===== src/rtl/oc_pkg.sv =====
// Shared types and constants for the operand-collector bank arbiter.
// Register index layout: bank in [1:0], row in [4:2].
package oc_pkg;
  localparam int NUM_UNITS = 4;
  localparam int NUM_BANKS = 4;
  localparam int OCID_W    = 3;
  localparam int NUM_REQ   = 2 * NUM_UNITS;
  localparam int IDX_W     = 3;
  localparam int REG_W     = 5;
  localparam int BANK_LSB  = 0;
  localparam int BANK_W    = 2;
  localparam int ROW_LSB   = 2;
  localparam int ROW_W     = 3;

  typedef logic [BANK_W-1:0] bank_t;
  typedef logic [ROW_W-1:0]  row_t;

  typedef struct packed {
    logic       valid;
    logic [1:0] unit;
    logic       slot;
  } ocid_t;

  function automatic bank_t reg_bank(input logic [REG_W-1:0] r);
    return r[BANK_LSB +: BANK_W];
  endfunction

  function automatic row_t reg_row(input logic [REG_W-1:0] r);
    return r[ROW_LSB +: ROW_W];
  endfunction
endpackage


===== src/rtl/oc_rr_arb8.sv =====
// 8-request round-robin picker: first request at or after ptr, wrapping 7->0.
// Purely combinational; no flow control of its own.
module oc_rr_arb8
  import oc_pkg::*;
(
  input  logic [NUM_REQ-1:0] req,
  input  logic [IDX_W-1:0]   ptr,
  output logic [NUM_REQ-1:0] gnt,
  output logic [IDX_W-1:0]   idx,
  output logic               any
);

  logic [IDX_W-1:0] cand;

  always_comb begin
    gnt  = '0;
    idx  = ptr;
    any  = 1'b0;
    cand = '0;
    for (int k = 0; k < NUM_REQ; k++) begin
      cand = ptr + IDX_W'(k);
      if (!any && req[cand]) begin
        any = 1'b1;
        idx = cand;
      end
    end
    gnt[idx] = any;
  end

endmodule


===== src/rtl/oc_bank_arbiter.sv =====
// Allocates instructions to collector units and round-robins bank reads; grant tag/row registered (1 cycle).
// Alloc_Rdy low when all units busy; RF_WR_b blocks bank b for that cycle.
module oc_bank_arbiter
  import oc_pkg::*;
(
  input  logic             clk,
  input  logic             rst,
  input  logic             Valid_RAU_Collecting,
  input  logic             Src1_Vld,
  input  logic             Src2_Vld,
  input  logic [REG_W-1:0] Src1_Reg,
  input  logic [REG_W-1:0] Src2_Reg,
  input  logic             RF_WR_0,
  input  logic             RF_WR_1,
  input  logic             RF_WR_2,
  input  logic             RF_WR_3,
  input  logic [3:0]       Issue_Grt,
  output logic             Alloc_Rdy,
  output logic [1:0]       Alloc_Unit,
  output logic             Alloc_Fire,
  output logic [3:0]       ocid_0,
  output logic [3:0]       ocid_1,
  output logic [3:0]       ocid_2,
  output logic [3:0]       ocid_3,
  output logic [2:0]       Rd_Row_0,
  output logic [2:0]       Rd_Row_1,
  output logic [2:0]       Rd_Row_2,
  output logic [2:0]       Rd_Row_3,
  output logic [3:0]       Unit_Rdy
);

  logic [NUM_UNITS-1:0] busy;
  logic [NUM_REQ-1:0]   pend;
  logic [NUM_REQ-1:0]   pend_nxt;
  bank_t                req_bank [NUM_REQ];
  row_t                 req_row  [NUM_REQ];
  logic [IDX_W-1:0]     rr_ptr   [NUM_BANKS];
  ocid_t                ocid_q   [NUM_BANKS];
  row_t                 rd_row_q [NUM_BANKS];

  logic [NUM_BANKS-1:0] rf_wr;
  logic [NUM_REQ-1:0]   bank_req [NUM_BANKS];
  logic [NUM_REQ-1:0]   bank_gnt [NUM_BANKS];
  logic [IDX_W-1:0]     bank_idx [NUM_BANKS];
  logic [NUM_BANKS-1:0] bank_any;
  logic [NUM_REQ-1:0]   gnt_all;
  logic [NUM_UNITS-1:0] alloc_oh;
  logic [NUM_UNITS-1:0] inflight;

  assign rf_wr = {RF_WR_3, RF_WR_2, RF_WR_1, RF_WR_0};

  // Allocation: lowest free unit, based on registered busy only.
  always_comb begin
    Alloc_Unit = '0;
    for (int u = NUM_UNITS - 1; u >= 0; u--) begin
      if (!busy[u]) Alloc_Unit = 2'(u);
    end
  end

  assign Alloc_Rdy  = ~&busy;
  assign Alloc_Fire = Valid_RAU_Collecting & Alloc_Rdy;

  always_comb begin
    alloc_oh = '0;
    alloc_oh[Alloc_Unit] = Alloc_Fire;
  end

  always_comb begin
    for (int b = 0; b < NUM_BANKS; b++) begin
      bank_req[b] = '0;
      for (int i = 0; i < NUM_REQ; i++) begin
        bank_req[b][i] = pend[i] && (req_bank[i] == bank_t'(b)) && !rf_wr[b];
      end
    end
  end

  for (genvar b = 0; b < NUM_BANKS; b++) begin : g_arb
    oc_rr_arb8 u_arb (
      .req (bank_req[b]),
      .ptr (rr_ptr[b]),
      .gnt (bank_gnt[b]),
      .idx (bank_idx[b]),
      .any (bank_any[b])
    );
  end

  always_comb begin
    gnt_all = '0;
    for (int b = 0; b < NUM_BANKS; b++) gnt_all = gnt_all | bank_gnt[b];
  end

  // A freshly allocated unit has no pending grants, so its slots can be overwritten.
  always_comb begin
    pend_nxt = pend & ~gnt_all;
    if (Alloc_Fire) begin
      pend_nxt[{Alloc_Unit, 1'b0}] = Src1_Vld;
      pend_nxt[{Alloc_Unit, 1'b1}] = Src2_Vld;
    end
  end

  always_ff @(posedge clk or posedge rst) begin
    if (rst) begin
      busy <= '0;
      pend <= '0;
      for (int i = 0; i < NUM_REQ; i++) begin
        req_bank[i] <= '0;
        req_row[i]  <= '0;
      end
    end else begin
      busy <= (busy & ~Issue_Grt) | alloc_oh;
      pend <= pend_nxt;
      if (Alloc_Fire) begin
        req_bank[{Alloc_Unit, 1'b0}] <= reg_bank(Src1_Reg);
        req_row[{Alloc_Unit, 1'b0}]  <= reg_row(Src1_Reg);
        req_bank[{Alloc_Unit, 1'b1}] <= reg_bank(Src2_Reg);
        req_row[{Alloc_Unit, 1'b1}]  <= reg_row(Src2_Reg);
      end
    end
  end

  always_ff @(posedge clk or posedge rst) begin
    if (rst) begin
      for (int b = 0; b < NUM_BANKS; b++) begin
        ocid_q[b]   <= '0;
        rd_row_q[b] <= '0;
        rr_ptr[b]   <= '0;
      end
    end else begin
      for (int b = 0; b < NUM_BANKS; b++) begin
        if (bank_any[b]) begin
          ocid_q[b].valid <= 1'b1;
          ocid_q[b].unit  <= bank_idx[b][2:1];
          ocid_q[b].slot  <= bank_idx[b][0];
          rd_row_q[b]     <= req_row[bank_idx[b]];
          rr_ptr[b]       <= bank_idx[b] + IDX_W'(1);
        end else begin
          ocid_q[b] <= '0;
        end
      end
    end
  end

  // A unit is not ready while its last operand is still being read out.
  always_comb begin
    inflight = '0;
    for (int b = 0; b < NUM_BANKS; b++) begin
      if (ocid_q[b].valid) inflight[ocid_q[b].unit] = 1'b1;
    end
  end

  always_comb begin
    for (int u = 0; u < NUM_UNITS; u++) begin
      Unit_Rdy[u] = busy[u] & ~pend[2*u] & ~pend[2*u+1] & ~inflight[u];
    end
  end

  assign ocid_0   = ocid_q[0];
  assign ocid_1   = ocid_q[1];
  assign ocid_2   = ocid_q[2];
  assign ocid_3   = ocid_q[3];
  assign Rd_Row_0 = rd_row_q[0];
  assign Rd_Row_1 = rd_row_q[1];
  assign Rd_Row_2 = rd_row_q[2];
  assign Rd_Row_3 = rd_row_q[3];

endmodule


===== config.mk =====
export PLATFORM = ihp-sg13g2
export DESIGN_NAME = oc_bank_arbiter
export DESIGN_NICKNAME = d
export VERILOG_FILES = /design/src/rtl/oc_pkg.sv /design/src/rtl/oc_rr_arb8.sv /design/src/rtl/oc_bank_arbiter.sv
export SDC_FILE = /design/constraint.sdc
export NUM_CORES = 1
export LEC_CHECK = 0
export BUFFER_PORTS_ARGS = -buffer_cell sg13g2_buf_2
export CAP_MARGIN = 20
export CORE_MARGIN = 25
export CORE_UTILIZATION = 63
export CTS_BUF_LIST = sg13g2_buf_4
export DETAILED_ROUTE_END_ITERATION = 12
export PLACE_DENSITY = 0.83
export SLEW_MARGIN = 20
export SYNTH_ARGS = -nofsm -noshare
export SYNTH_HDL_FRONTEND = slang
export SYNTH_HIERARCHICAL = 1
export SYNTH_SLANG_ARGS = --single-unit

===== constraint.sdc =====
create_clock -name clk -period 4.4 [get_ports clk]
set_input_delay 0.88 -clock clk [delete_from_list [all_inputs] [get_ports clk]]
set_output_delay 0.88 -clock clk [all_outputs]
set_load 0.02 [all_outputs]

==> results of run 1 <==
==> power by group <==
group          total [uW]  internal [uW]  switching (uW)
clock                 330            144             186
sequential           1840           1590             243
combinational        3980           2070            1910
==> logic make-up (layout without fill, tap and decap cells) <==
group                     count (synthesis)  count (layout)  synth area share
muxes                                   214             214            0.2821
xor gates and xnor gates                 19              19           0.01584
buffers and inverters                   151             259           0.08703
and+or+nand+nor                         454             454            0.2450
AOI/OAI and AO/OA                       179             179            0.1111
DFF                                      92              92            0.2589
==> area by class of cell <==
| type | instances | area share |
|---|---|---|
| clock inverter | 4 | 0.001216 |
| inverter | 61 | 0.01986 |
| multi-input combinational | 866 | 0.6359 |
| sequential | 92 | 0.2517 |
| clock buffer | 17 | 0.01378 |
| timing repair buffer | 177 | 0.07761 |
==> cells in the mapped netlist, drive strengths merged <==
cell type    n
and2        67
o21ai       62
mux2       163
a22oi       17
or4          4
xnor2       12
nand2       49
mux4        51
nand3b      21
or2          6
and4        10
dfrbpq      92
nand4       10
nand2b      53
and3         8
a21o        29
inv         61
nand3       19
xor2         7
nor2b       33
a221oi      31
buf         90
nor3        58
nor2        75
a21oi       40
nor4        36
or3          5
==> per-stage QoR <==
step | cell area [um^2] | total power (uW) | instances
floorplan | 17410 | 5106 | 1109
global placement | 17640 | 5633 | 1196
detailed placement | 17640 | 5755 | 1196
CTS | 17910 | 6088 | 1217
global route | 17910 | 6459 | 1217
finish | 17910 | 6148 | 1217
==> registers in the layout (all words and copies together), names as in the netlist <==
name / count
pend: 8
Rd_Row_3: 3
ocid_3: 4
ocid_2: 4
Rd_Row_0: 3
rr_ptr: 12
busy: 4
ocid_1: 4
req_row: 24
req_bank: 16
Rd_Row_1: 3
Rd_Row_2: 3
ocid_0: 4
==> worst reg2reg max path: cells and delay by family (launching register included) <==
family	cells	stage delay, ns
buf+inv	5	1.03
simple gates	5	0.92
mux	3	0.55
compound gates	2	0.37
flops	1	0.25
==> final timing paths <==
path                            cells past startpoint  slack, ns                     from                       to
worst max-delay path                               15       0.96                  RF_WR_1  Rd_Row_1[2]$_DFFE_PP0P_
max in group asynchronous                           6       2.42                      rst      ocid_2[0]$_DFF_PP0_
min in group asynchronous                           2       0.92                      rst        busy[3]$_DFF_PP0_
worst min register to register                      1       0.33  Rd_Row_3[0]$_DFFE_PP0P_  Rd_Row_3[0]$_DFFE_PP0P_
worst min-delay path                                1       0.33  Rd_Row_3[0]$_DFFE_PP0P_  Rd_Row_3[0]$_DFFE_PP0P_
worst max register to register                     15       1.19    rr_ptr[7]$_DFFE_PP0P_  Rd_Row_1[2]$_DFFE_PP0P_
==> metal layers <==
metal | GRT usage | share of wire | vias to the layer above | wire length (um)
Metal1 | - | - | 4360 | -
Metal2 | 0.2601 | 0.49 | 4275 | 18540
Metal3 | 0.1654 | 0.44 | 446 | 16690
Metal4 | 0.003322 | 0.066 | 10 | 2508
Metal5 | 0 | 0.0028 | - | 106
==> reports/metrics.csv, run 1 <==
metric,value,unit
status,"finished, violations left",
violations,fanout limit,
start_util,0.6468,
drt-pass1-iter-count,5,
cts_root_buf,buf_4,
overflow,0,
cts_htree_levels,4,
drv_fanout,1,
grt_pass1_wl,59060,um
setup_viol_count_final,0,
cts_resized,0,
cp.required,4.58,ns
grt_pass1_vias,8734,
cts_setup_buffers,0,
rsz0062_at_grt,false,
antenna_found_initial,0,
final_common_cell,mux2_1,
wl,37840,um
register_area,4507,um^2
critPathArrivalTime,3.62,ns
finClkSkew,0.008533,ns
hold_ws,0.3305,ns
yosysWarnings,7,
avgSynthCellArea,15.70,um^2
grt_usage,0.1046,
syn_area,17410,um^2
crit_fanout,8,
path_cells,buf_2 > nor3_1 > buf_1 > mux2_1 > a22oi_1 > nand4_1 > nor4_2 > a221oi_1 > and2_1 > nor2_1 > buf_1 > buf_1 > mux2_1 > mux4_1 > mux2_1,
slew_headroom,0.7534,
globalplace.congestion,0.5500,
yosysTopAreaCellShare,0.2589,
num_vias,9091,
diodes,0,
core,26920,um^2
maxCapViolCount,0,
die_y,216.2,um
fin_crit_sh,0.7810,
start_kind,input port,
layout_common_cells,"mux2_1, buf_1, dfrbpq_1, nor2_1, and2_1",
path_class,in2reg,
drtIter0Drc,859,
hold_viol_final,0,
layout-drive-gt1-share,0.08135,
syn-num-nets,1132,
clock_latency,0.29,ns
final_core_util,0.6653,
synthesis.instances,1109,
fin_ws,0.9636,ns
wire_per_inst,31.09,um
io_pins,59,
cts_tree,built,
cts_inserted_buffers,17,
grt_max_degree,17,
synth.area.top_cells,"dfrbpq_1, mux2_1, mux4_1, and2_1, o21ai_1",
port_buffers,58,
die_width,216.2,um
setup_tns,0,ns
dp_hpwl,30600,um
dieArea,46760,um^2
row_count,43,
n_tap_cell,0,
ys_seq_area_frac,0.2589,
area_growth_syn_to_layout,2.866,%
ir_drop,5.405,mV
max_freq,291.0,MHz
preCtsSetupSlack,0.7156,ns
cp_slowest_cell,nor4_2,
crit_family,simple AND/OR/NAND/NOR gates,
clock_sinks,92,
drc,0,
critPathMaxStageDelay,0.31,ns
synth_largest_area_cell,dfrbpq_1,
powerDensity,343.3,nW/um^2
vias_per_cell,7.470,
hold_class,reg2reg,
multiInputGateArea,11390,um^2
nNetsFinal,1238,
clkTransAtPathRegs,0.05,ns
fill_cells,1292,
cp-end-kind,flip-flop,
p_leak,0.6672,uW
synth.distinct_cells,40,
max-clock-path-buffers,2,
worstMarginPinSlew,0.6184,ns
postRouteAntennaNets,0,
synth_seq_cells,92,
path_buf_inv,4,
period_needed,3.436,ns
final_max_slew_viol_count,0,
cts_hold_buf,0,
Note: power is estimated with default switching activity, not from simulation.
==> run 2, diff against run 1 <==
- clock period: 4.4 -> 3.5 ns (I/O delays scaled with it)
==> run 2 against run 1 <==
  * The flow still finishes with violations (fanout limit)
  * Setup slack worse by 0.76 ns
  * Count of clock-buffer cells in the layout is the same
  * Hold slack better by 0.0019 ns
  * Die area stayed put
  * Clock power up 26%
  * Total power grew 26%
  * Cell count up 0.82%
  * Sequential share of layout area fell by 0.12 points
  * Highest routed layer unchanged
==> reports/metrics.csv, run 2 (synthesis gave the netlist of run 1 again) <==
metric,value,unit
cts_inserted_buffers,17,
slew_headroom,0.7283,
drtIter0Drc,780,
hold_ws,0.3324,ns
port_buffers,58,
max_freq,303.4,MHz
final_common_cell,mux2_1,
crit_family,simple AND/OR/NAND/NOR gates,
rrSetupSlack,0.37,ns
grt_max_degree,17,
fin_crit_sh,0.9416,
setup.worst_path.end,Rd_Row_3[2]$_DFFE_PP0P_,
finClkSkew,0.008108,ns
cts_root_buf,buf_4,
dp.cells,1206,
postRouteAntennaNets,0,
cts_setup_buffers,0,
wl,39040,um
violations,fanout limit,
die_y,216.2,um
status,"finished, violations left",
n_tap_cell,0,
area_growth_syn_to_layout,3.366,%
path_class,in2reg,
period_needed,3.296,ns
rsz0062_at_grt,false,
grt_usage,0.1077,
path_cells,buf_2 > nor3_1 > mux2_1 > nor4_1 > or4_1 > a21o_1 > a221oi_1 > and3_1 > a21oi_2 > inv_1 > buf_1 > mux2_1 > mux4_1 > mux2_1,
max-clock-path-buffers,2,
overflow,0,
cp.depth,14,
wire_per_inst,31.81,um
clock_sinks,92,
layout_common_cells,"mux2_1, buf_1, dfrbpq_1, nor2_1, and2_1",
maxCapViolCount,0,
cts_resized,0,
antenna_found_initial,0,
layout-drive-gt1-share,0.08476,
start_util,0.6468,
num_vias,9152,
setup_viol_count_final,0,
clock_latency,0.29,ns
p_leak,0.6538,uW
path_buf_inv,3,
row_count,43,
start_kind,input port,
dp_hpwl,31600,um
cts_tree,built,
r2r-end,Rd_Row_3[2]$_DFFE_PP0P_,
clkTransAtPathRegs,0.05,ns
dieArea,46760,um^2
worstRegToRegCells,14,
cp.required,3.68,ns
io_pins,59,
worstMarginPinSlew,0.6814,ns
core,26920,um^2
grt_pass1_wl,60490,um
drt-pass1-iter-count,5,
largest_reg_flops,24,
hold_viol_final,0,
drc,0,
ir_drop,5.369,mV
cp_common_cell,mux2_1,
crit_fanout,8,
powerDensity,431.7,nW/um^2
nNetsFinal,1248,
critPathArrivalTime,3.48,ns
vias_per_cell,7.459,
final_max_slew_viol_count,0,
startpoint,RF_WR_3,
top_register,req_row,
timing.rr.start,pend[4]$_DFF_PP0_,
diodes,0,
cts_hold_buf,0,
drv_fanout,1,
cp_slowest_cell,nor3_1,
critPathMaxStageDelay,0.56,ns
grt_pass1_vias,8822,
die_width,216.2,um
cp-end-kind,flip-flop,
cts_htree_levels,4,
stdcell_count,1227,
hold_class,reg2reg,
globalplace.congestion,0.5108,
reg_top3,"req_row x24, req_bank x16, rr_ptr x12",
==> run 2: routing by layer <==
layer / track usage / wire length [um] / vias to the layer above
Metal1: - / - / 4393
Metal5: 0 / 45 / -
Metal4: 0.002399 / 2625 / 11
Metal3: 0.1647 / 17100 / 440
Metal2: 0.2759 / 19260 / 4308
==> run 2: worst min-delay path by stage <==
stage,slack (ns),cells past startpoint,endpoint,start
2_1_floorplan,0.29,2,pend[2]$_DFF_PP0_,pend[2]$_DFF_PP0_
3_3_place_gp,0.31,1,Rd_Row_1[1]$_DFFE_PP0P_,Rd_Row_1[1]$_DFFE_PP0P_
3_5_place_dp,0.32,1,Rd_Row_2[1]$_DFFE_PP0P_,Rd_Row_2[1]$_DFFE_PP0P_
4_1_cts,0.33,1,Rd_Row_2[1]$_DFFE_PP0P_,Rd_Row_2[1]$_DFFE_PP0P_
5_1_grt,0.35,1,Rd_Row_1[2]$_DFFE_PP0P_,Rd_Row_1[2]$_DFFE_PP0P_
6_report,0.33,1,req_bank[8]$_DFFE_PP0P_,req_bank[8]$_DFFE_PP0P_
==> run 2: per-stage QoR <==
stage	setup TNS [ns]	area, um^2	power (uW)	utilization	setup WS [ns]
after floorplan	0	17410	6419	-	0.5348
after global placement	0	17730	7109	0.6586	0.1527
after detailed placement	-0.05470	17730	7266	0.6586	-0.05470
after CTS	0	18000	7684	0.6686	0.2909
after global routing	0	18000	8157	0.6686	0.1262
final	0	18000	7768	0.6686	0.2044
==> run 2: power by group <==
group / internal (uW) / switching (uW) / total, uW
registers: 2000 / 347 / 2350
clock network: 181 / 234 / 415
logic: 2610 / 2390 / 5000
==> run 2: final cells by class <==
cell class | instances | area (um^2)
Sequential cell | 92 | 4507
Timing Repair Buffer | 187 | 1477
Fill cell | 1323 | 8921
Inverter | 61 | 355.6
Clock buffer | 17 | 246.8
Multi-Input combinational cell | 866 | 11390
Clock inverter | 4 | 21.77
==> run 3, diff against run 2 <==
- ABC_AREA: default -> 1
==> run 3 against run 2 <==
  * Flip-flop and latch count is the same
  * Highest routed layer unchanged
  * Register-to-register slack improved by 0.46 ns
  * Hold slack lost 0.040 ns
  * Synthesized cell count grew 18%
  * The flow still finishes with violations (fanout limit)
  * Utilization fell by 0.91 points
==> reports/metrics.csv, run 3 <==
metric,value,unit
overflow,0,
stdcell_area,15320,um^2
final_common_cell,nand2_1,
drtIter0Drc,744,
synth_ff_type,dfrbpq_1,
core,23220,um^2
grt_max_degree,17,
cp.required,3.68,ns
min_to,req_row[18]$_DFFE_PP0P_,
syn-num-nets,1327,
routed-wl-metal3,13590,um
drc,0,
port_buffers,58,
worstRegToRegCells,19,
cp_common_cell,nand2_1,
path_buf_inv,5,
n_tap_cell,0,
wl_metal4,3004,um
min_from,req_row[18]$_DFFE_PP0P_,
path_class,in2reg,
setup_viol_count_final,0,
fill_cells,1281,
wl,32680,um
cts_tree,built,
whs_path_depth,2,
cts_setup_buffers,0,
path_cells,buf_2 > nor4_1 > nand2_1 > nand2_1 > nand2_1 > a21oi_1 > nor2b_1 > inv_1 > nand3_1 > inv_1 > nor2_1 > nand2_1 > nand2_1 > nand2_1 > buf_1 > inv_4 > nand2_1 > nor2_1 > a21oi_1 > nand2_1 > nand2_1 > nand3_1,
grt_pass1_wl,51560,um
avgSynthCellArea,11.48,um^2
synthesis.instances,1304,
worstMarginPinSlew,0.4370,ns
synth_largest_area_cell,dfrbpq_1,
diodes,0,
antenna_found_initial,0,
startpoint,RF_WR_2,
wire_per_inst,23.36,um
final_max_slew_viol_count,0,
die_width,204.2,um
start_kind,input port,
largest_reg_flops,24,
reg_top3,"req_row x24, req_bank x16, rr_ptr x12",
timing.rr.start,rr_ptr[4]$_DFFE_PP0P_,
crit_family,simple AND/OR/NAND/NOR gates,
crit_fanout,8,
die_y,204.2,um
syn_area,14970,um^2
grt_pass1_vias,8248,
io_pins,59,
grt_usage,0.1042,
metal2_length,16070,um
num_vias,8841,
postRouteAntennaNets,0,
globalplace.congestion,0.5099,
drv_fanout,1,
row_count,40,
layout-drive-gt1-share,0.1165,
area_growth_syn_to_layout,2.291,%
status,"finished, violations left",
postPlaceCellArea,15050,um^2
clkTransAtPathRegs,0.05,ns
ys_seq_area_frac,0.3010,
cts_root_buf,buf_4,
hold_viol_final,0,
hold_ws,0.2927,ns
clock_sinks,92,
cp-end-kind,flip-flop,
dp_hpwl,26940,um
synth.area.top_cells,"dfrbpq_1, nand2_1, nand3_1, inv_1, nor2_1",
maxCapViolCount,0,
critPathArrivalTime,2.87,ns
r2r-end,Rd_Row_2[2]$_DFFE_PP0P_,
violations,fanout limit,
setup_tns,0,ns
finClkSkew,0.01144,ns
max_freq,371.8,MHz
clock_latency,0.31,ns
layout_common_cells,"nand2_1, inv_1, nand3_1, dfrbpq_1, nor2_1",
max-clock-path-buffers,2,
rsz0062_at_grt,false,
drt-pass1-iter-count,5,
synth_seq_cells,92,
nNetsFinal,1420,
dieArea,41680,um^2
yosysTopAreaCellShare,0.3010,
fin_crit_sh,0.7685,
yosysMostFrequentCell,nand2_1,
cts_resized,0,
rrSetupSlack,0.83,ns
netlist_top_cells_count,"nand2_1, inv_1, nand3_1, dfrbpq_1, nor2_1",
synth.distinct_cells,31,
period_needed,2.690,ns
slew_headroom,0.8257,
start_util,0.6447,
yosysWarnings,7,
critPathMaxStageDelay,0.36,ns
hold_class,reg2reg,
top_register,req_row,
cp_slowest_cell,nor4_1,
cts_hold_buf,0,
cts_htree_levels,4,
vias_per_cell,6.320,
cts_inserted_buffers,17,
==> run 3: cell types whose count changed after synthesis, sizes merged, moves of 29 or more <==
cell    change
a221oi     -31
and2       -59
buf        -45
inv       +108
mux2      -163
mux4       -51
nand2     +419
nand2b     -42
nand3     +134
nor3       -29
==> run 3: per-layer routing <==
metal   vias up  GRT usage  part of all wire
Metal4       10   0.006946             0.092
Metal3      402     0.1537              0.42
Metal5        -          0           0.00043
Metal1     4448          -                 -
Metal2     3981     0.2698              0.49
==> run 3: layout make-up <==
cell class | instances | area, um^2 | share of cell area
Inverter | 169 | 956.2 | 0.06243
Multi-Input combinational cell | 998 | 8615 | 0.5625
Clock inverter | 4 | 21.77 | 0.001422
Sequential cell | 92 | 4507 | 0.2943
Timing Repair Buffer | 119 | 968.9 | 0.06326
Clock buffer | 17 | 246.8 | 0.01611
==> run 3: cells by family after synthesis <==
kind of cell | share of synthesized area
AOI/OAI and AO/OA | 0.08688
xor gates and xnor gates | 0.02424
buffers and inverters | 0.1236
DFF | 0.3010
and+or+nand+nor | 0.4643
==> run 3: how the worst max path moves through the flow <==
stage	to	slack (ns)	cells past startpoint
after detailed placement	Rd_Row_2[2]$_DFFE_PP0P_	0.57	22
after floorplan	Rd_Row_0[0]$_DFFE_PP0P_	1.00	1
after global routing	Rd_Row_0[1]$_DFFE_PP0P_	0.60	23
after global placement	Rd_Row_2[2]$_DFFE_PP0P_	0.63	22
final	Rd_Row_2[2]$_DFFE_PP0P_	0.81	22
after CTS	Rd_Row_2[2]$_DFFE_PP0P_	0.85	19
==> run 3: through the flow <==
step	setup slack, ns	utilization	cells
finish	0.8103	0.6595	1399
global route	0.5976	0.6595	1399
CTS	0.8462	0.6595	1399
detailed placement	0.5673	0.6479	1378
global placement	0.6264	0.6479	1378
floorplan	1.004	-	1304
==> run 3: worst min-delay path, cell delays in order, from the launching register on <==
cell,delay (ns)
dfrbpq_1,0.18
nand2_1,0.04
o21ai_1,0.04
Power of run 3 is left out: the tool's default activity adds up to more than one toggle a clock period on the data nets, which glitch-free logic cannot reach.
